This design was run with modified .lib files in place of the original ASAP7 PDK's. Gate delays, capacitances and power were changed (see the excerpt below), so these are not the results of the original ASAP7. The PDK's .lef, .gds and wire RC files are unchanged.

==> src/rtl/dac_lane_framer.sv <==
// Multi-channel DAC lane framer: buffers parallel sample beats and drives serializer
// data, frame and sync lanes through an IDLE -> SYNC -> PRIME -> RUN sequence.
module dac_lane_framer #(
  parameter int NUM_CH      = 2,
  parameter int DATA_WIDTH  = 16,
  parameter int RATIO       = 4,
  parameter int FIFO_DEPTH  = 8,
  parameter int PRIME_LEVEL = 4,
  parameter int SYNC_LEN    = 16,
  parameter logic [RATIO-1:0] FRAME_PAT = RATIO'(4'b0011),
  parameter logic [RATIO-1:0] SYNC_PAT  = RATIO'(4'b0011)
) (
  input  logic                                 clk,
  input  logic                                 rst,
  input  logic                                 enable,
  input  logic                                 sync_req,
  input  logic                                 s_valid,
  output logic                                 s_ready,
  input  logic [NUM_CH*RATIO*DATA_WIDTH-1:0]   s_data,
  output logic [NUM_CH*RATIO*DATA_WIDTH-1:0]   ser_data,
  output logic [RATIO-1:0]                     frame_word,
  output logic [RATIO-1:0]                     sync_word,
  input  logic                                 underflow_clr,
  output logic                                 underflow,
  output logic [15:0]                          underflow_cnt,
  output logic [$clog2(FIFO_DEPTH):0]          fifo_level,
  output logic [1:0]                           state
);

  localparam int BW = NUM_CH * RATIO * DATA_WIDTH;
  localparam int AW = $clog2(FIFO_DEPTH);
  localparam logic [AW:0] DEPTH_L   = (AW+1)'(FIFO_DEPTH);
  localparam logic [AW:0] PRIME_L   = (AW+1)'(PRIME_LEVEL);
  localparam logic [7:0]  SYNC_LAST = 8'(SYNC_LEN - 1);

  typedef enum logic [1:0] {IDLE = 2'd0, SYNC = 2'd1, PRIME = 2'd2, RUN = 2'd3} state_t;

  state_t          state_q, state_d;
  logic [7:0]      cnt_q, cnt_d;
  logic [BW-1:0]   mem [FIFO_DEPTH];
  logic [AW-1:0]   wr_ptr, rd_ptr;
  logic [AW:0]     level_q;
  logic            push, pop, uf_event, flush;
  logic [BW-1:0]   ser_d;
  logic [RATIO-1:0] frame_d, sync_d;

  // Handshake: a beat transfers on a rising clk edge where s_valid && s_ready.
  // s_ready is also held low in IDLE because the FIFO is flushed there.
  assign s_ready    = enable && !rst && (state_q != IDLE) && (level_q < DEPTH_L);
  assign push       = s_valid && s_ready;
  assign fifo_level = level_q;
  assign state      = state_q;

  always_ff @(posedge clk) begin
    if (rst) begin
      state_q <= IDLE;
      cnt_q   <= '0;
    end else begin
      state_q <= state_d;
      cnt_q   <= cnt_d;
    end
  end

  always_comb begin
    state_d  = state_q;
    cnt_d    = cnt_q;
    pop      = 1'b0;
    uf_event = 1'b0;
    case (state_q)
      IDLE: begin
        cnt_d = '0;
        if (enable) state_d = SYNC;
      end
      SYNC: begin
        if (sync_req) cnt_d = '0;
        else if (cnt_q == SYNC_LAST) state_d = PRIME;
        else cnt_d = cnt_q + 8'd1;
      end
      PRIME: begin
        if (sync_req) begin
          state_d = SYNC;
          cnt_d   = '0;
        end else if (level_q >= PRIME_L) begin
          state_d = RUN;
        end
      end
      RUN: begin
        // A resync request holds the buffer so no beat is lost across the burst.
        if (sync_req) begin
          state_d = SYNC;
          cnt_d   = '0;
        end else if (level_q != '0) begin
          pop = 1'b1;
        end else begin
          uf_event = 1'b1;
        end
      end
      default: state_d = IDLE;
    endcase
    if (!enable) begin
      state_d  = IDLE;
      cnt_d    = '0;
      pop      = 1'b0;
      uf_event = 1'b0;
    end
  end

  always_comb begin
    flush   = !enable || (state_q == IDLE);
    ser_d   = pop ? mem[rd_ptr] : '0;
    frame_d = (enable && (state_q == SYNC || state_q == RUN)) ? FRAME_PAT : '0;
    sync_d  = (enable && state_q == SYNC) ? SYNC_PAT : '0;
  end

  always_ff @(posedge clk) begin
    if (push) mem[wr_ptr] <= s_data;
  end

  always_ff @(posedge clk) begin
    if (rst) begin
      wr_ptr        <= '0;
      rd_ptr        <= '0;
      level_q       <= '0;
      ser_data      <= '0;
      frame_word    <= '0;
      sync_word     <= '0;
      underflow     <= 1'b0;
      underflow_cnt <= '0;
    end else begin
      ser_data   <= ser_d;
      frame_word <= frame_d;
      sync_word  <= sync_d;
      if (flush) begin
        wr_ptr  <= '0;
        rd_ptr  <= '0;
        level_q <= '0;
      end else begin
        if (push) wr_ptr <= wr_ptr + 1'b1;
        if (pop)  rd_ptr <= rd_ptr + 1'b1;
        if (push && !pop)      level_q <= level_q + 1'b1;
        else if (pop && !push) level_q <= level_q - 1'b1;
      end
      // A clear coinciding with a new underflow restarts the count at one.
      if (uf_event) begin
        underflow <= 1'b1;
        if (underflow_clr)                underflow_cnt <= 16'd1;
        else if (underflow_cnt != 16'hFFFF) underflow_cnt <= underflow_cnt + 16'd1;
      end else if (underflow_clr) begin
        underflow     <= 1'b0;
        underflow_cnt <= '0;
      end
    end
  end

endmodule

==> config.mk <==
export PLATFORM = asap7
export DESIGN_NAME = dac_lane_framer
export DESIGN_NICKNAME = d
export VERILOG_FILES = /design/src/rtl/dac_lane_framer.sv
export SDC_FILE = /design/constraint.sdc
export NUM_CORES = 1
export LEC_CHECK = 0
export BUFFER_PORTS_ARGS = -buffer_cell BUFx2_ASAP7_75t_R
export CORE_MARGIN = 1.2
export CORE_UTILIZATION = 60
export CORNER = TC
export CTS_CLUSTER_SIZE = 10
export DETAILED_ROUTE_END_ITERATION = 7
export GPL_TIMING_DRIVEN = 0
export PLACE_DENSITY = 0.77
export RECOVER_POWER = 100
export SYNTH_ARGS = -nofsm -noshare
export SYNTH_HDL_FRONTEND = slang
export SYNTH_SLANG_ARGS = --single-unit
export TC_NLDM_LIB_FILES = /design/modified/asap7sc7p5t_AO_RVT_TT_nldm_211120.lib /design/modified/asap7sc7p5t_INVBUF_RVT_TT_nldm_220122.lib /design/modified/asap7sc7p5t_OA_RVT_TT_nldm_211120.lib /design/modified/asap7sc7p5t_SIMPLE_RVT_TT_nldm_211120.lib /design/modified/asap7sc7p5t_SEQ_RVT_TT_nldm_220123.lib
export TNS_END_PERCENT = 5
==> constraint.sdc <==
# times in ps, capacitances in fF
create_clock -name clk -period 955 [get_ports clk]
set_clock_uncertainty 5 [all_clocks]
set_input_delay 47.75 -clock clk [delete_from_list [all_inputs] [get_ports clk]]
set_output_delay 47.75 -clock clk [all_outputs]
set_load 1 [all_outputs]
==> asap7_excerpts/config.mk <==
# From asap7/config.mk (excerpt)
# A value set with ?= is a default, which the design's own settings replace.
export DONT_USE_CELLS          = *x1p*_ASAP7* *xp*_ASAP7*
export DONT_USE_CELLS          += SDF* ICG*
export IO_PLACER_H             ?= M4
export IO_PLACER_V             ?= M5
export PLACE_DENSITY ?= 0.60
export MIN_ROUTING_LAYER       ?= M2
export MIN_CLK_ROUTING_LAYER   ?= M4
export MAX_ROUTING_LAYER       ?= M7
==> asap7_excerpts/tech.lef <==
# From asap7/lef/asap7_tech_1x_201209.lef (excerpt)
LAYER M2
  TYPE ROUTING ;
  DIRECTION HORIZONTAL ;
  WIDTH 0.018 ;
  PITCH 0.045 0.036 ;
END M2
LAYER M3
  TYPE ROUTING ;
  DIRECTION VERTICAL ;
  PITCH 0.036 ;
  WIDTH 0.018 ;
END M3
LAYER M4
  TYPE ROUTING ;
  DIRECTION HORIZONTAL ;
  PITCH 0.048 ;
  WIDTH 0.024 ;
END M4
LAYER M5
  TYPE ROUTING ;
  DIRECTION VERTICAL ;
  PITCH 0.048 ;
  WIDTH 0.024 ;
END M5
LAYER M6
  TYPE ROUTING ;
  DIRECTION HORIZONTAL ;
  PITCH 0.064 ;
  WIDTH 0.032 ;
END M6
LAYER M7
  TYPE ROUTING ;
  DIRECTION VERTICAL ;
  PITCH 0.064 ;
  WIDTH 0.032 ;
  TYPE ROUTING ;
  DIRECTION VERTICAL ;
END M7
# From asap7/lef/asap7sc7p5t_28_R_1x_220121a.lef (excerpt)
SITE asap7sc7p5t
  CLASS CORE ;
  SIZE 0.054 BY 0.270 ;
END asap7sc7p5t
==> asap7_excerpts/setRC.tcl <==
# From asap7/setRC.tcl (excerpt)
# Resistance in kohm and capacitance in fF, per um of wire. Final timing uses extracted values instead.
set_layer_rc -layer M2 -resistance 4.62311E-02 -capacitance 1.84542E-01
set_layer_rc -layer M3 -resistance 3.63251E-02 -capacitance 1.53955E-01
set_layer_rc -layer M4 -resistance 2.03083E-02 -capacitance 1.89434E-01
set_layer_rc -layer M5 -resistance 1.93005E-02 -capacitance 1.71593E-01
set_layer_rc -layer M6 -resistance 1.18619E-02 -capacitance 1.76146E-01
set_layer_rc -layer M7 -resistance 1.25311E-02 -capacitance 1.47030E-01
set_wire_rc -signal -resistance 3.23151E-02 -capacitance 1.73323E-01
set_wire_rc -clock -resistance 5.13971E-02 -capacitance 1.44549E-01
==> asap7_excerpts/modified/cells.lib <==
/* modified .lib (not the original values) */
/* An excerpt, not the whole library; the values are the modified ones that the flow read. It holds,
   for a selection of cell families, the type with the most instances after synthesis of the first
   run. Some cells of the worst setup path after synthesis of the first run are included. Delay
   tables are given for some arcs of that path, cut to the rows and columns near its slews and
   loads. Of an arc's conditions, only those that set its delay on the path are kept. The other
   tables are samples, cut to their first index points. All files have the units and conditions of
   the first. Everything else is left out. */
/* /design/modified/asap7sc7p5t_AO_RVT_TT_nldm_211120.lib (modified) */
library (asap7sc7p5t_AO_RVT_TT_nldm_211120) {
  delay_model : table_lookup;
  capacitive_load_unit (1,ff);
  leakage_power_unit : "1pW";
  time_unit : "1ps";
  voltage_unit : "1V";
  nom_voltage : 0.7;
  lu_table_template (delay_template_7x7_x1) {
    variable_1 : input_net_transition;
    variable_2 : total_output_net_capacitance;
  }
  cell (AO21x1_ASAP7_75t_R) {
    area : 0.08748;
    leakage_power () {
      value : 76.4398;
    }
    pin (Y) {
      direction : output;
      function : "(A1 * A2) + (B)";
      timing () {
        related_pin : "A1";
        timing_sense : positive_unate;
        timing_type : combinational;
        cell_rise (delay_template_7x7_x1) {
          index_1 ("5, 10, 20");
          index_2 ("0.72, 1.44, 2.88");
          values ( \
            "23.8965, 28.5867, 37.1094", \
            "25.4843, 30.1723, 38.6872", \
            "28.401, 33.094, 41.6262" \
          );
        }
      }
    }
    pin (A1) {
      direction : input;
      capacitance : 0.695031;
      rise_capacitance : 0.695031;
      fall_capacitance : 0.684349;
    }
    pin (A2) {
      direction : input;
      capacitance : 0.712525;
      rise_capacitance : 0.712525;
      fall_capacitance : 0.712012;
    }
    pin (B) {
      direction : input;
      capacitance : 0.713421;
      rise_capacitance : 0.705637;
      fall_capacitance : 0.713421;
    }
  }
}
/* /design/modified/asap7sc7p5t_INVBUF_RVT_TT_nldm_220122.lib (modified) */
library (asap7sc7p5t_INVBUF_RVT_TT_nldm_211120) {
  lu_table_template (delay_template_7x7_x1) {
    variable_1 : input_net_transition;
    variable_2 : total_output_net_capacitance;
  }
  cell (BUFx2_ASAP7_75t_R) {
    area : 0.0729;
    leakage_power () {
      value : 87.3126;
    }
    pin (Y) {
      direction : output;
      function : "A";
      timing () {
        related_pin : "A";
        timing_sense : positive_unate;
        timing_type : combinational;
        cell_fall (delay_template_7x7_x1) {
          index_1 ("10, 20");
          index_2 ("2.88, 5.76, 11.52");
          values ( \
            "18.5798, 22.7905, 30.5334", \
            "21.4553, 25.6124, 33.437" \
          );
        }
      }
    }
    pin (A) {
      direction : input;
      capacitance : 0.539622;
      rise_capacitance : 0.539622;
      fall_capacitance : 0.539572;
    }
  }
  cell (INVx1_ASAP7_75t_R) {
    area : 0.04374;
    leakage_power () {
      value : 26.091;
    }
    pin (Y) {
      direction : output;
      function : "!A";
      timing () {
        related_pin : "A";
        timing_sense : negative_unate;
        timing_type : combinational;
        cell_rise (delay_template_7x7_x1) {
          index_1 ("20, 40, 80");
          index_2 ("1.44, 2.88");
          values ( \
            "17.8643, 24.7626", \
            "24.2174, 33.0362", \
            "32.9043, 45.3266" \
          );
        }
      }
    }
    pin (A) {
      direction : input;
      capacitance : 0.936091;
      rise_capacitance : 0.936091;
      fall_capacitance : 0.935667;
    }
  }
}
/* /design/modified/asap7sc7p5t_OA_RVT_TT_nldm_211120.lib (modified) */
library (asap7sc7p5t_OA_RVT_TT_nldm_211120) {
  lu_table_template (delay_template_7x7_x1) {
    variable_1 : input_net_transition;
    variable_2 : total_output_net_capacitance;
  }
  power_lut_template (power_template_7x7_x1) {
    variable_1 : input_transition_time;
    variable_2 : total_output_net_capacitance;
  }
  cell (OA211x2_ASAP7_75t_R) {
    area : 0.11664;
    leakage_power () {
      value : 69.7162;
    }
    pin (Y) {
      direction : output;
      function : "(A1 * B * C) + (A2 * B * C)";
      internal_power () {
        related_pin : "C";
        when : "(!A1 * A2 * B)";
        rise_power (power_template_7x7_x1) {
          index_1 ("5, 10, 20");
          index_2 ("1.44, 2.88");
          values ( \
            "0.171504, 0.177137", \
            "0.169708, 0.175468", \
            "0.168428, 0.173747" \
          );
        }
      }
    }
    pin (A1) {
      direction : input;
      capacitance : 0.707733;
      rise_capacitance : 0.700528;
      fall_capacitance : 0.707733;
    }
    pin (A2) {
      direction : input;
      capacitance : 0.749517;
      rise_capacitance : 0.749144;
      fall_capacitance : 0.749517;
    }
    pin (B) {
      direction : input;
      capacitance : 0.571027;
      rise_capacitance : 0.571027;
      fall_capacitance : 0.561946;
    }
    pin (C) {
      direction : input;
      capacitance : 0.586458;
      rise_capacitance : 0.586458;
      fall_capacitance : 0.573991;
    }
  }
  cell (OA21x2_ASAP7_75t_R) {
    area : 0.10206;
    pin (Y) {
      direction : output;
      function : "(A1 * B) + (A2 * B)";
      timing () {
        related_pin : "A1";
        timing_sense : positive_unate;
        timing_type : combinational;
        cell_rise (delay_template_7x7_x1) {
          index_1 ("10, 20, 40");
          index_2 ("1.44, 2.88, 5.76");
          values ( \
            "28.6405, 33.3082, 41.405", \
            "32.8331, 37.4298, 45.5409", \
            "39.9043, 44.6005, 52.6898" \
          );
        }
      }
    }
    pin (A1) {
      direction : input;
      capacitance : 0.804292;
      rise_capacitance : 0.79336;
      fall_capacitance : 0.804292;
    }
    pin (A2) {
      direction : input;
      capacitance : 0.848092;
      rise_capacitance : 0.84669;
      fall_capacitance : 0.848092;
    }
    pin (B) {
      direction : input;
      capacitance : 0.830348;
      rise_capacitance : 0.830348;
      fall_capacitance : 0.819411;
    }
  }
}
/* /design/modified/asap7sc7p5t_SIMPLE_RVT_TT_nldm_211120.lib (modified) */
library (asap7sc7p5t_SIMPLE_RVT_TT_nldm_211120) {
  lu_table_template (delay_template_7x7_x1) {
    variable_1 : input_net_transition;
    variable_2 : total_output_net_capacitance;
  }
  power_lut_template (power_template_7x7_x1) {
    variable_1 : input_transition_time;
    variable_2 : total_output_net_capacitance;
  }
  cell (AND3x1_ASAP7_75t_R) {
    area : 0.08748;
    leakage_power () {
      value : 44.3344;
    }
    pin (Y) {
      direction : output;
      function : "(A * B * C)";
    }
    pin (A) {
      direction : input;
      capacitance : 0.583857;
      rise_capacitance : 0.583211;
      fall_capacitance : 0.583857;
    }
    pin (B) {
      direction : input;
      capacitance : 0.547485;
      rise_capacitance : 0.547485;
      fall_capacitance : 0.53569;
    }
    pin (C) {
      direction : input;
      capacitance : 0.546767;
      rise_capacitance : 0.546767;
      fall_capacitance : 0.533884;
    }
  }
  cell (AND4x1_ASAP7_75t_R) {
    area : 0.10206;
    pin (Y) {
      direction : output;
      function : "(A * B * C * D)";
      timing () {
        related_pin : "D";
        timing_sense : positive_unate;
        timing_type : combinational;
        cell_fall (delay_template_7x7_x1) {
          index_1 ("40, 80");
          index_2 ("1.44, 2.88, 5.76");
          values ( \
            "42.2465, 49.2874, 62.6314", \
            "53.6754, 60.825, 74.3277" \
          );
        }
      }
    }
    pin (A) {
      direction : input;
      capacitance : 0.588674;
      rise_capacitance : 0.587528;
      fall_capacitance : 0.588674;
    }
    pin (B) {
      direction : input;
      capacitance : 0.546996;
      rise_capacitance : 0.546996;
      fall_capacitance : 0.535757;
    }
    pin (C) {
      direction : input;
      capacitance : 0.543811;
      rise_capacitance : 0.543811;
      fall_capacitance : 0.530729;
    }
    pin (D) {
      direction : input;
      capacitance : 0.562101;
      rise_capacitance : 0.562101;
      fall_capacitance : 0.549254;
    }
  }
  cell (FAx1_ASAP7_75t_R) {
    area : 0.20412;
    leakage_power () {
      value : 112.46;
    }
    pin (CON) {
      direction : output;
      function : "(!A * !B) + (!A * !CI) + (!B * !CI)";
      timing () {
        related_pin : "CI";
        timing_sense : negative_unate;
        timing_type : combinational;
        when : "(A * !B)";
        cell_fall (delay_template_7x7_x1) {
          index_1 ("20, 40");
          index_2 ("0.72, 1.44, 2.88");
          values ( \
            "16.6191, 20.4152, 27.8873", \
            "21.5086, 26.1174, 33.5841" \
          );
        }
      }
    }
    pin (SN) {
      direction : output;
      function : "(A * B * !CI) + (A * !B * CI) + (!A * B * CI) + (!A * !B * !CI)";
    }
    pin (A) {
      direction : input;
      capacitance : 2.48467;
      rise_capacitance : 2.47967;
      fall_capacitance : 2.48467;
    }
    pin (B) {
      direction : input;
      capacitance : 2.71553;
      rise_capacitance : 2.71437;
      fall_capacitance : 2.71553;
    }
    pin (CI) {
      direction : input;
      capacitance : 2.03247;
      rise_capacitance : 2.02953;
      fall_capacitance : 2.03247;
    }
  }
  cell (NAND2x1_ASAP7_75t_R) {
    area : 0.08748;
    leakage_power () {
      value : 36.4942;
    }
    pin (Y) {
      direction : output;
      function : "(!A) + (!B)";
      timing () {
        related_pin : "B";
        timing_sense : negative_unate;
        timing_type : combinational;
        cell_rise (delay_template_7x7_x1) {
          index_1 ("20, 40");
          index_2 ("1.44, 2.88");
          values ( \
            "16.7799, 22.6515", \
            "22.5123, 29.8862" \
          );
        }
      }
      internal_power () {
        related_pin : "B";
        rise_power (power_template_7x7_x1) {
          index_1 ("5, 10");
          index_2 ("0.72, 1.44");
          values ( \
            "0.162872, 0.169351", \
            "0.156464, 0.16154" \
          );
        }
      }
    }
    pin (A) {
      direction : input;
      capacitance : 1.03969;
      rise_capacitance : 1.03969;
      fall_capacitance : 1.00167;
    }
    pin (B) {
      direction : input;
      capacitance : 1.03985;
      rise_capacitance : 1.03829;
      fall_capacitance : 1.03985;
    }
  }
  cell (NOR2x1_ASAP7_75t_R) {
    area : 0.08748;
    leakage_power () {
      value : 39.3901;
    }
    pin (Y) {
      direction : output;
      function : "(!A * !B)";
      timing () {
        related_pin : "A";
        timing_sense : negative_unate;
        timing_type : combinational;
        cell_rise (delay_template_7x7_x1) {
          index_1 ("5, 10, 20");
          index_2 ("0.72, 1.44");
          values ( \
            "11.1104, 14.469", \
            "12.9104, 16.2955", \
            "15.7682, 19.535" \
          );
        }
      }
    }
    pin (A) {
      direction : input;
      capacitance : 1.15156;
      rise_capacitance : 1.1083;
      fall_capacitance : 1.15156;
    }
    pin (B) {
      direction : input;
      capacitance : 1.16976;
      rise_capacitance : 1.16976;
      fall_capacitance : 1.16692;
    }
  }
  cell (OR3x1_ASAP7_75t_R) {
    area : 0.08748;
    leakage_power () {
      value : 36.551;
    }
    pin (Y) {
      direction : output;
      function : "(A) + (B) + (C)";
    }
    pin (A) {
      direction : input;
      capacitance : 0.603339;
      rise_capacitance : 0.603339;
      fall_capacitance : 0.6012;
    }
    pin (B) {
      direction : input;
      capacitance : 0.564123;
      rise_capacitance : 0.552578;
      fall_capacitance : 0.564123;
    }
    pin (C) {
      direction : input;
      capacitance : 0.564415;
      rise_capacitance : 0.551792;
      fall_capacitance : 0.564415;
    }
  }
  cell (OR4x1_ASAP7_75t_R) {
    area : 0.10206;
    pin (Y) {
      direction : output;
      function : "(A) + (B) + (C) + (D)";
      timing () {
        related_pin : "D";
        timing_sense : positive_unate;
        timing_type : combinational;
        cell_fall (delay_template_7x7_x1) {
          index_1 ("20, 40, 80");
          index_2 ("0.72, 1.44");
          values ( \
            "41.5265, 45.8095", \
            "45.1093, 49.3798", \
            "50.2511, 54.6551" \
          );
        }
      }
    }
    pin (A) {
      direction : input;
      capacitance : 0.608098;
      rise_capacitance : 0.608098;
      fall_capacitance : 0.604348;
    }
    pin (B) {
      direction : input;
      capacitance : 0.562892;
      rise_capacitance : 0.551895;
      fall_capacitance : 0.562892;
    }
    pin (C) {
      direction : input;
      capacitance : 0.558733;
      rise_capacitance : 0.54777;
      fall_capacitance : 0.558733;
    }
    pin (D) {
      direction : input;
      capacitance : 0.578577;
      rise_capacitance : 0.565888;
      fall_capacitance : 0.578577;
    }
  }
  cell (TIELOx1_ASAP7_75t_R) {
    area : 0.04374;
    leakage_power () {
      value : 0.64568;
    }
    pin (L) {
      direction : output;
      function : "0";
    }
  }
  cell (XNOR2x2_ASAP7_75t_R) {
    area : 0.16038;
    leakage_power () {
      value : 163.211;
    }
    pin (Y) {
      direction : output;
      function : "(A * B) + (!A * !B)";
      timing () {
        related_pin : "A";
        timing_sense : positive_unate;
        timing_type : combinational;
        when : "B";
        cell_rise (delay_template_7x7_x1) {
          index_1 ("5, 10");
          index_2 ("1.44, 2.88, 5.76");
          values ( \
            "29.0473, 33.9495, 42.368", \
            "30.5789, 35.4804, 43.9006" \
          );
        }
      }
    }
    pin (A) {
      direction : input;
      capacitance : 1.21582;
      rise_capacitance : 1.21049;
      fall_capacitance : 1.21582;
    }
    pin (B) {
      direction : input;
      capacitance : 1.17544;
      rise_capacitance : 1.17544;
      fall_capacitance : 1.04471;
    }
  }
}
/* /design/modified/asap7sc7p5t_SEQ_RVT_TT_nldm_220123.lib (modified) */
library (asap7sc7p5t_SEQ_RVT_TT_nldm_220123) {
  lu_table_template (delay_template_7x7) {
    variable_1 : input_net_transition;
    variable_2 : total_output_net_capacitance;
  }
  power_lut_template (passive_power_template_7x1) {
    variable_1 : input_transition_time;
  }
  cell (DFFHQNx1_ASAP7_75t_R) {
    area : 0.2916;
    leakage_power () {
      value : 133.247;
    }
    pin (QN) {
      direction : output;
      function : "IQN";
      timing () {
        related_pin : "CLK";
        timing_sense : non_unate;
        timing_type : rising_edge;
        cell_fall (delay_template_7x7) {
          index_1 ("5, 10");
          index_2 ("2.88, 5.76");
          values ( \
            "58.3555, 70.6575", \
            "60.0763, 72.3787" \
          );
        }
      }
    }
    pin (CLK) {
      direction : input;
      capacitance : 0.650388;
      rise_capacitance : 0.65002;
      fall_capacitance : 0.650388;
      internal_power () {
        when : "(!D * !QN)";
        fall_power (passive_power_template_7x1) {
          index_1 ("5, 10, 20");
          values ( \
            "0.407424, 0.404988, 0.400799" \
          );
        }
      }
    }
    pin (D) {
      direction : input;
      capacitance : 0.765586;
      rise_capacitance : 0.765586;
      fall_capacitance : 0.761317;
    }
    ff (IQN,IQNN) {
      clocked_on : "CLK";
      next_state : "!D";
    }
  }
}
(results with the modified .lib)
The excerpt's cells in the synthesized netlist of the first run
- cells by type (cell type ; count ; area of all instances (um2)):
    DFFHQNx1 ; 1191 ; 347.296
    NAND2x1 ; 903 ; 78.994
    INVx1 ; 681 ; 29.787
    AO21x1 ; 653 ; 57.124
    NOR2x1 ; 647 ; 56.600
    OA211x2 ; 518 ; 60.420
    BUFx2 ; 495 ; 36.086
    OA21x2 ; 393 ; 40.110
    OR3x1 ; 273 ; 23.882
    AND3x1 ; 142 ; 12.422
    AND4x1 ; 9 ; 0.919
    OR4x1 ; 8 ; 0.816
    XNOR2x2 ; 5 ; 0.802
    FAx1 ; 1 ; 0.204
    TIELOx1 ; 1 ; 0.044
    types not in the excerpt (26) ; 169 ; 23.532
    all cells ; 6089 ; 769.037

Worst setup path after synthesis of the first run, arc by arc
OpenSTA, ideal clock, no wires.
- kind: register to register
- clock arrival at the launching flip-flop: 0.0 ps
- arc by arc (cell type ; pins ; transitions ; input slew (ps) ; fanout ; output load (fF) ; cell delay (ps) ; arrival at the output (ps)):
    DFFHQNx1 ; CLK to QN ; rise to fall ; 0.0 ; 5 ; 4.34 ; 62.9 ; 62.9
    AND4x1 ; D to Y ; fall to fall ; 43.8 ; 3 ; 1.61 ; 44.2 ; 107.1
    OR4x1 ; D to Y ; fall to fall ; 20.9 ; 1 ; 0.54 ; 40.6 ; 147.7
    BUFx2 ; A to Y ; fall to fall ; 14.0 ; 8 ; 8.36 ; 27.4 ; 175.1
    NAND2x1 ; B to Y ; fall to rise ; 25.7 ; 1 ; 2.03 ; 21.0 ; 196.1
    FAx1 ; CI to CON ; rise to fall ; 25.9 ; 1 ; 0.94 ; 19.3 ; 215.4
    INVx1 ; A to Y ; fall to rise ; 29.7 ; 2 ; 2.10 ; 24.5 ; 239.9
    AND3x1 ; A to Y ; rise to rise ; 29.8 ; 2 ; 2.20 ; 50.0 ; 289.8
    OA21x2 ; A1 to Y ; rise to rise ; 35.8 ; 1 ; 0.85 ; 36.5 ; 326.3
    OA21x2 ; A2 to Y ; rise to rise ; 13.4 ; 1 ; 0.77 ; 27.0 ; 353.4
- arrival time: 353.4 ps
- required time: 929.8 ps
- path slack: 576.4 ps

(results with the modified .lib)
==> impl_metrics.csv, run 1 <==
group,metric,value,unit
outcome,run_status,"complete, no violations",
pwr,pwr_density_cell,3230,mW/mm^2
yosys,synth-async-reset-ratio,0,
layout,final_layout_size_suffix_gt1_frac,0.323,
routing,wl_per_cell,2.61,um
grt,grt_first_pass_wirelength,27100,um
routing,drtPass1Iterations,4,
cts,cts.clk_slew.worst_paths,11,ps
yosys,synth.area.top_cells,"DFFHQNx1 45%, NAND2x1 10%, OA211x2 7.9%",
pwr,static_leakage,472,nW
sta,final-setup-viol-count,0,
routing,detail_route.drc_violations,0,
yosys,synth_xor_xnor_area_share,0.00167,
yosys,synthDominantCellAreaShare,0.452,
grt,largest_net_degree_at_the_start_of_global_routing,17,
cts,htree_num_levels,4,
pwr,irDropWorstVdd,1.62,mV
yosys,synth-seq-area-share,0.452,
layout,area_taken_by_multi_input_logic_gates,340,sq um
place,place_hpwl,12300,um
layout,num-nets-final,6849,
layout,area.sequential,347,sq um
cts,worstSkewPairLatency,94,ps
place,place_worst_setup_slack,530,ps
layout,n_antenna_cell,0,
yosys,yosysMostFrequentCell,"DFFHQNx1",
floorplanning,io-pin-count,294,
worst_setup_path,critical_path.max_fanout,10,
worst_setup_path,criticalPathCategory,"reg2reg",
yosys,synth.ff_latch_count,1191,
worst_setup_path,start_kind,"register",
worst_setup_path,worstPathArrival,546,ps
cts,cts_tree,"done",
yosys,syn_avg_cell_area,0.126,sq um
worst_setup_path,cp_data_required_time,1030,ps
floorplanning,fp-row-count,132,
cts,clockBufferDepth,3,
cts,cts_resized,0,
layout,areaGrowthSynthToFinish,10.8,%
routing,final_antenna_net_count,0,
grt,grt_remaining_overflow,0,
cts,numCtsBuffers,137,
yosys,post-synth-top-area-cell,"DFFHQNx1",
floorplanning,design.core.area,0.00127,sq mm
sta,worst_slew_pin_slew,98.3,ps
sta,post-route-worst-setup-slack,484,ps
cts,clock-root-buffer,"BUFx8",
place,finalWeightedCongestion,0.596,
sta,slew_violations,0,
grt,first_global_vias,48800,
yosys,ys_warnings,1,
floorplanning,chipHeight,38.2,um
yosys,ys_types,41,
sta,grt_setup_unrepaired,"false",
hold_path,timing.hold.worst.class,"in2reg",
yosys,dominant_combinational_cell_family_by_area_after_synthesis,"simple AND/OR/NAND/NOR gates",
yosys,ys.flop_type,"DFFHQNx1",
yosys,post_synth_inst_count,6089,
yosys,ys_top_cells_by_count,"1191 x DFFHQNx1, 903 x NAND2x1, 681 x INVx1, 653 x AO21x1, 647 x NOR2x1",
routing,dr.first_iter.drc_count,1205,
pwr,power,2.75,mW
yosys,post_synth_fa_ha_maj_area_fraction,0.000265,
routing,wirelength,18400,um
yosys,post_synth_instance_area,769,sq um
cts,numClockSinks,1191,
cts,cts_setup_buffers,0,
yosys,synthSimpleGateAreaFrac,0.231,
grt,grt.total_usage,0.146,
sta,final_critical_path_time_including_i_o_delays_and_setup,471,ps
job,maxCapViolations,0,
layout,n_fill_cell,6746,
worst_setup_path,type_of_destination_of_the_critical_path,"register",
sta,post-route-period-util,0.493,
floorplanning,area_of_the_die,0.00146,sq mm
routing,drt-vias-per-instance,7.73,
sta,total_negative_slack,0,ps
floorplanning,die_x,38.2,um
sta,max_slew_margin,0.693,
floorplanning,initial_utilization,0.604,
sta,timing_limited_maximum_frequency,2.12,GHz
worst_setup_path,worst-r2r-setup-slack,484,ps
place,io_buffers,158,
routing,total_number_of_vias,54500,
sta,finalHoldViolCount,0,
yosys,synth_compound_area_frac,0.209,
-- worst paths after layout --
path                                  from    endpoint  depth (start not counted)
worst max-delay path              state[0]  mem[1][75]                          9
worst min-delay path            s_data[71]  mem[3][71]                          3
worst min register to register  mem[3][99]  mem[3][99]                          2
worst max register to register    state[0]  mem[1][75]                          9
-- report_power, final --
| group | switching [mW] | internal, mW |
|---|---|---|
| combinational | 0.112 | 0.133 |
| clock | 0.704 | 0.647 |
| sequential | 0.0416 | 1.11 |
-- registers in the layout (all words and copies together), names as in the netlist --
register,count
underflow,1
fifo_level,4
frame_word,1
wr_ptr,3
cnt_q,8
ser_data,128
mem,1024
rd_ptr,3
sync_word,1
underflow_cnt,16
state,2
-- final cells by class --
| class | count | share of cell area |
|---|---|---|
| tie | 4 | 0.000205 |
| tap | 331 | 0.0113 |
| clock inverter | 3 | 0.000376 |
| clock buffer | 142 | 0.0530 |
| sequential | 1191 | 0.408 |
| inverter | 683 | 0.0351 |
| multi-input combinational | 3621 | 0.399 |
| timing repair buffer | 483 | 0.0413 |
| buffer | 593 | 0.0517 |
-- timing repair --
item / 4_1_cts / 5_1_grt
setup endpoints to repair: 0 / 0
hold buffers: 325 / 0
endpoints found under the hold margin: 1038 / 0
-- logic make-up after synthesis --
family	count (synthesis)
fa+ha+maj	1
buf+inv	1276
simple gates	2024
flops	1191
other cells	1
compound gates	1588
xor+xnor	8
-- layer usage --
metal,track usage,routed length (um),part of all wire
M2,0.347,6900,0.37
M3,0.301,8900,0.48
M4,0.0349,2070,0.11
M5,0.0299,519,0.028
M6,0,7,0.00038
M7,0,9,0.00049
-- worst max-delay path, cell delays in order, from the launching register on --
cell,delay (ps)
DFFHQNx1,70
NAND2x1,27
AND5x1,78
BUFx2,40
AND4x1,51
BUFx2,21
BUFx2,45
BUFx2,47
NOR2x1,25
AO21x1,39
-- layout by cell type (no fill, tap or decap), types with 2 or more instances in the layout --
cell and count:
OAI21x1 7, OR5x1 3, TIELOx1 4, AND2x2 14, AND4x1 10, BUFx6f 10
XOR2x2 3, INVx5 2, OR4x1 8, OR3x1 273, NOR3x1 3, NAND2x1 903
NOR2x1 647, AOI21x1 4, XNOR2x2 5, AO21x1 653, INVx1 682, AOI211x1 2
BUFx2 1060, AND3x1 142, OA21x2 393, BUFx3 6, OA211x2 518, AND5x1 6
OR2x2 11, DFFHQNx1 1191, BUFx16f 140, AO32x1 6
-- per-stage QoR --
stage               std cells  cell area, sq um  utilization  hold slack (ps)
floorplan                6092               769            -             59.7
global route             7051               852        0.669            0.436
global placement         6581               790        0.620             63.5
detailed placement       6581               790        0.620             63.7
finish                   7051               852        0.669             6.32
CTS                      7051               860        0.675          0.00322
Note: power is estimated with default switching activity, not from simulation.
==> run 2, diff against run 1 <==
--- a/config.mk
+++ b/config.mk
@@ -5,6 +5,7 @@
 export SDC_FILE = /design/constraint.sdc
 export NUM_CORES = 1
 export LEC_CHECK = 0
+export ABC_AREA = 1
 export BUFFER_PORTS_ARGS = -buffer_cell BUFx2_ASAP7_75t_R
 export CORE_MARGIN = 1.2
 export CORE_UTILIZATION = 60
==> constraint.sdc (replaced) <==
# times in ps, capacitances in fF
create_clock -name clk -period 450 [get_ports clk]
set_clock_uncertainty 5 [all_clocks]
set_input_delay 22.5 -clock clk [delete_from_list [all_inputs] [get_ports clk]]
set_output_delay 22.5 -clock clk [all_outputs]
set_load 1 [all_outputs]
(results with the modified .lib)
==> run 2 against run 1 <==
Net effect:
- synthesized cell count grew 2.1%
- sequential power grew 110%
- synthesized area grew 1.7%
- maximum frequency grew 7.8%
- sequential cell count is the same
- global-route usage grew 0.62 points
- die area grew 1.6%
- final area grew 5.3%
- critical endpoint is now mem[4][42]
- highest routed layer is now M5
==> impl_metrics.csv, run 2 <==
group,metric,value,unit
outcome,run_status,"complete, no violations",
worst_setup_path,start_kind,"register",
routing,wl_per_cell,2.56,um
floorplanning,die_x,38.5,um
worst_setup_path,type_of_destination_of_the_critical_path,"register",
place,placement.cell_area,804,sq um
job,maxCapViolations,0,
yosys,synth-seq-area-share,0.444,
cts,clockBufferDepth,3,
worst_setup_path,cp_slowest_cell,"DFFHQNx1",
worst_setup_path,critical_path.max_fanout,10,
floorplanning,io-pin-count,294,
yosys,ys_types,33,
grt,grt_first_pass_wirelength,28500,um
layout,num-nets-final,7293,
yosys,ys.flop_type,"DFFHQNx1",
yosys,synth.ff_latch_count,1191,
floorplanning,area_of_the_die,0.00148,sq mm
sta,finalHoldViolCount,0,
layout,biggestRegsByFlops,"mem (1024), ser_data (128), underflow_cnt (16)",
floorplanning,fp-row-count,133,
layout,final_layout_size_suffix_gt1_frac,0.338,
layout,stdcell_area,897,sq um
layout,n_fill_cell,6733,
sta,total_negative_slack,0,ps
place,io_buffers,160,
yosys,post_synth_instance_area,782,sq um
cts,numClockSinks,1191,
worst_setup_path,cp_data_required_time,528,ps
cts,htree_num_levels,4,
sta,grt_setup_unrepaired,"false",
sta,final-setup-viol-count,0,
worst_setup_path,timing.critical_path.slowest_cell_delay,69,ps
cts,clock-root-buffer,"BUFx8",
yosys,post_synth_inst_count,6218,
cts,cts_tree,"done",
routing,m3_length,9260,um
routing,m2Wirelength,7220,um
layout,areaGrowthSynthToFinish,14.7,%
worst_setup_path,worst-r2r-setup-slack,13,ps
yosys,synthDominantCellAreaShare,0.444,
layout,layout_commonest_cell,"BUFx2",
yosys,yosysMostFrequentCell,"DFFHQNx1",
worst_setup_path,worstPathArrival,515,ps
cts,worstSkewPairLatency,98,ps
sta,max_slew_margin,0.540,
worst_setup_path,critPathBufInv,3,
sta,post-route-period-util,0.971,
grt,first_global_vias,51200,
pwr,static_leakage,524,nW
hold_path,timing.hold.worst.class,"in2reg",
floorplanning,chipHeight,38.5,um
routing,drt-vias-per-instance,7.60,
grt,grt_remaining_overflow,0,
grt,grt.total_usage,0.153,
layout,largest_register_ff_count,1024,
pwr,irDropWorstVdd,3.88,mV
sta,final_critical_path_time_including_i_o_delays_and_setup,437,ps
layout,n_antenna_cell,0,
routing,drtPass1Iterations,4,
yosys,post-synth-top-area-cell,"DFFHQNx1",
layout,top_register,"mem",
cts,cts.clk_slew.worst_paths,10,ps
cts,numCtsBuffers,137,
yosys,synth.area.top_cells,"DFFHQNx1 44%, NAND2x1 13%, AO21x1 11%",
yosys,syn_avg_cell_area,0.126,sq um
worst_setup_path,crit_family,"simple AND/OR/NAND/NOR gates",
worst_setup_path,criticalPathCategory,"reg2reg",
place,finalWeightedCongestion,0.591,
sta,timing_limited_maximum_frequency,2.29,GHz
floorplanning,initial_utilization,0.605,
yosys,ys_top_cells_by_count,"1191 x DFFHQNx1, 1135 x NAND2x1, 977 x AO21x1, 821 x OA21x2, 647 x INVx1",
sta,slew_violations,0,
cts,cts_setup_buffers,0,
routing,wirelength,19200,um
layout,layout.core_utilization,0.694,
routing,final_antenna_net_count,0,
grt,largest_net_degree_at_the_start_of_global_routing,17,
yosys,synth-async-reset-ratio,0,
routing,detail_route.drc_violations,0,
yosys,ys_warnings,1,
routing,total_number_of_vias,57000,
floorplanning,design.core.area,0.00129,sq mm
pwr,pwr_density_cell,6590,mW/mm^2
place,place_hpwl,13200,um
worst_setup_path,path_cells,"NAND2x1 -> AND3x4 -> NAND2x2 -> NOR2x1 -> NAND2x1 -> BUFx2 -> BUFx2 -> NAND2x1 -> OA21x2 -> BUFx2",
sta,worst_slew_pin_slew,147,ps
layout,mostFrequentLayoutCells,"1357 x BUFx2, 1191 x DFFHQNx1, 1137 x NAND2x1, 977 x AO21x1, 821 x OA21x2",
routing,dr.first_iter.drc_count,932,
routing,wl_m4,2280,um
run 2: cell types whose count changed in the layout (fill, tap and decap cells not counted), sizes merged, moves of 131 or more:
| cell | before | now |
|---|---|---|
| AND3 | 143 | 12 |
| OR3 | 273 | 12 |
| BUF | 1218 | 1527 |
| AOI21 | 4 | 149 |
| OA211 | 518 | 3 |
| OAI21 | 7 | 387 |
| AO21 | 653 | 977 |
| NAND2 | 903 | 1138 |
| NOR2 | 647 | 205 |
| OA21 | 393 | 821 |
run 2: area by class of cell:
type	instances	area [sq um]	share of cell area
clock buffers	147	46.8	0.0522
tie cells	4	0.175	0.000195
repair buffers	798	58.2	0.0649
flip-flops and latches	1191	347	0.387
inverters	651	28.5	0.0318
clock inverters	7	0.860	0.000959
well taps	333	9.71	0.0108
multi-input cells	3793	362	0.404
plain buffers	582	43.5	0.0485
run 2: logic make-up after synthesis:
group / share of synthesized area
XOR/XNOR: 0.00185
adder cells (fa/ha/maj): 0.000261
flip-flops: 0.444
other: 0.0000559
AND/OR/NAND/NOR: 0.164
buffers and inverters: 0.0927
AO/OA/AOI/OAI: 0.297
run 2: worst paths after layout:
kind | from | end | depth (start not counted)
max | state[1] | mem[4][42] | 10
min | s_data[48] | mem[0][48] | 5
max reg2reg | state[1] | mem[4][42] | 10
min reg2reg | mem[7][102] | mem[7][102] | 2
run 2: repair_timing:
item / 4_1_cts / 5_1_grt
gates resized for setup: 0 / 0
hold buffers: 638 / 0
hold endpoints to repair: 965 / 0
run 2: worst reg2reg max path, stage by stage (launching register included):
cell,delay [ps]
DFFHQNx1,69
NAND2x1,24
AND3x4,50
NAND2x2,33
NOR2x1,46
NAND2x1,29
BUFx2,47
BUFx2,51
NAND2x1,24
OA21x2,27
BUFx2,16
run 2: stage by stage:
step                      instances  hold slack, ps  setup WS, ps  total power, mW
after floorplan                6221            27.7          82.8             2.88
after global placement         6714            46.6          42.3             2.91
final                          7506            7.30          12.9             5.92
after global routing           7506           0.144          2.99             6.04
after detailed placement       6714            47.4          40.6             2.92
after CTS                      7506          0.0824          21.9             5.91
run 2: power breakdown:
part           internal, mW  switching, mW
clock network          1.43           1.55
logic                 0.258          0.278
registers              2.35         0.0588
run 2: layer usage:
layer,vias up,global-route usage,share of wire
M7,-,0,0
M6,0,0,0
M5,0,0.0276,0.024
M4,428,0.0374,0.12
M3,3777,0.308,0.48
M2,31100,0.371,0.38
M1,21700,-,-
==> run 3, diff against run 2 <==
--- a/config.mk
+++ b/config.mk
@@ -13,7 +13,7 @@
 export CTS_CLUSTER_SIZE = 10
 export DETAILED_ROUTE_END_ITERATION = 7
 export GPL_TIMING_DRIVEN = 0
-export PLACE_DENSITY = 0.77
+export PLACE_DENSITY = 0.8
 export RECOVER_POWER = 100
 export SYNTH_ARGS = -nofsm -noshare
 export SYNTH_HDL_FRONTEND = slang
(results with the modified .lib)
==> run 3 against run 2 <==
Net effect:
- maximum frequency down 0.43%
- clock power about the same
- setup slack worse by 1.9 ps
- power down 0.42%
- critical path depth down 1
- largest cell class unchanged
- wire length down 0.86%
- first-iteration DRC count down 3.2%
- die area unchanged
==> impl_metrics.csv, run 3 (synthesis gave the netlist of run 2 again) <==
group,metric,value,unit
outcome,run_status,"complete, no violations",
routing,dr.first_iter.drc_count,902,
cts,numCtsBuffers,137,
layout,n_fill_cell,6516,
sta,total_negative_slack,0,ps
floorplanning,chipHeight,38.5,um
worst_setup_path,type_of_destination_of_the_critical_path,"register",
pwr,pwr_density_cell,6570,mW/mm^2
layout,area_taken_by_multi_input_logic_gates,362,sq um
hold_path,timing.hold.worst.class,"in2reg",
layout,final_layout_size_suffix_gt1_frac,0.339,
floorplanning,design.core.area,0.00129,sq mm
cts,cts.clk_slew.worst_paths,10,ps
routing,drtPass1Iterations,4,
grt,largest_net_degree_at_the_start_of_global_routing,17,
cts,cts_tree,"done",
place,finalWeightedCongestion,0.602,
layout,layout.core_utilization,0.693,
floorplanning,area_of_the_die,0.00148,sq mm
cts,cts_resized,0,
grt,grt_first_pass_wirelength,28500,um
sta,final_critical_path_time_including_i_o_delays_and_setup,439,ps
layout,top_register,"mem",
worst_setup_path,critical_path.max_fanout,10,
place,place_hpwl,13100,um
worst_setup_path,cp_slowest_cell,"DFFHQNx1",
layout,areaGrowthSynthToFinish,14.6,%
routing,drt-vias-per-instance,7.51,
layout,stdcell_area,897,sq um
grt,first_global_vias,51300,
sta,post-route-period-util,0.976,
job,maxCapViolations,0,
cts,worstSkewPairLatency,97,ps
sta,final-setup-viol-count,0,
layout,layout_commonest_cell,"BUFx2",
pwr,irDropWorstVdd,4.23,mV
layout,biggestRegsByFlops,"mem (1024), ser_data (128), underflow_cnt (16)",
sta,finalHoldViolCount,0,
grt,grt.total_usage,0.152,
sta,worst_slew_pin_slew,120,ps
worst_setup_path,start_kind,"register",
floorplanning,fp-row-count,133,
routing,wirelength,19100,um
layout,n_antenna_cell,0,
worst_setup_path,cp_data_required_time,513,ps
grt,grt_remaining_overflow,0,
layout,largest_register_ff_count,1024,
layout,mostFrequentLayoutCells,"1371 x BUFx2, 1191 x DFFHQNx1, 1137 x NAND2x1, 977 x AO21x1, 821 x OA21x2",
worst_setup_path,timing.critical_path.slowest_cell_delay,54,ps
place,placement.cell_area,804,sq um
cts,htree_num_levels,4,
routing,final_antenna_net_count,0,
sta,timing_limited_maximum_frequency,2.28,GHz
pwr,static_leakage,523,nW
sta,max_slew_margin,0.625,
place,io_buffers,160,
layout,num-nets-final,7306,
worst_setup_path,worst-r2r-setup-slack,11,ps
sta,grt_setup_unrepaired,"false",
sta,slew_violations,0,
worst_setup_path,path_cells,"INVx1 -> NOR2x1 -> NAND2x1 -> NAND2x1 -> NOR2x1 -> BUFx3 -> BUFx2 -> OAI21x1 -> AOI21x1",
routing,total_number_of_vias,56400,
worst_setup_path,crit_family,"simple AND/OR/NAND/NOR gates",
floorplanning,io-pin-count,294,
floorplanning,initial_utilization,0.605,
worst_setup_path,critPathBufInv,3,
routing,detail_route.drc_violations,0,
cts,numClockSinks,1191,
layout,area.sequential,347,sq um
floorplanning,die_x,38.5,um
cts,clock-root-buffer,"BUFx8",
cts,clockBufferDepth,3,
routing,wl_per_cell,2.53,um
worst_setup_path,worstPathArrival,502,ps
worst_setup_path,criticalPathCategory,"reg2reg",
run 3: changes by cell type in the layout (fill, tap and decap cells not counted):
cell / change
BUFx16f: -8
NOR2x1: +1
BUFx3: -2
INVx1: +1
INVx8: +4
NOR2x2: -1
INVx2: -1
INVx5: +2
INVx11: +2
BUFx2: +14
BUFx6f: +1
run 3: where the power goes:
group          internal, mW  total, mW  switching, mW
combinational         0.258      0.539          0.280
sequential             2.35       2.40         0.0591
clock                  1.36       2.95           1.58
total                  3.97       5.89           1.92
run 3: worst reg2reg max path, stage by stage, from the launching register on:
cell	delay, ps
DFFHQNx1	54
INVx1	39
NOR2x1	34
NAND2x1	26
NAND2x1	33
NOR2x1	39
BUFx3	38
BUFx2	62
OAI21x1	37
AOI21x1	42
run 3: layout make-up:
cell class,instances,area share
tie,4,0.000195
multi-input combinational,3793,0.404
buffer,582,0.0485
tap,333,0.0108
inverter,651,0.0318
sequential,1191,0.387
timing repair buffer,811,0.0659
clock inverter,15,0.00226
clock buffer,139,0.0493
run 3: final timing paths:
check                              startpoint  cells after the start           end
worst min-delay path               s_data[47]                      5    mem[0][47]
worst max-delay path            fifo_level[2]                      9  ser_data[48]
worst max register to register  fifo_level[2]                      9  ser_data[48]
worst min register to register    mem[7][105]                      2   mem[7][105]
run 3: what timing repair did:
item | CTS | global route
setup buffers | 0 | 0
endpoints found under the hold margin | 976 | 0
hold buffers | 651 | 0
endpoints found under the setup margin | 0 | 0
run 3: routing by layer:
layer,GRT usage,vias up,share of wire,wire (um)
M1,-,21700,-,-
M2,0.358,30500,0.37,7070
M3,0.312,3723,0.49,9320
M4,0.0425,465,0.12,2240
M5,0.0264,4,0.023,441
M6,0,0,0.000052,1
M7,0,-,0,0
run 3: through the flow:
| step | setup slack (ps) | hold WS, ps | cells | total power, mW |
|---|---|---|---|---|
| floorplan | 82.8 | 27.7 | 6221 | 2.88 |
| global placement | 37.8 | 46.4 | 6714 | 2.91 |
| detailed placement | 33.3 | 46.9 | 6714 | 2.92 |
| CTS | 15.8 | 0.292 | 7519 | 5.88 |
| global route | 0.829 | 0.676 | 7519 | 6.02 |
| finish | 11.0 | 10.0 | 7519 | 5.89 |
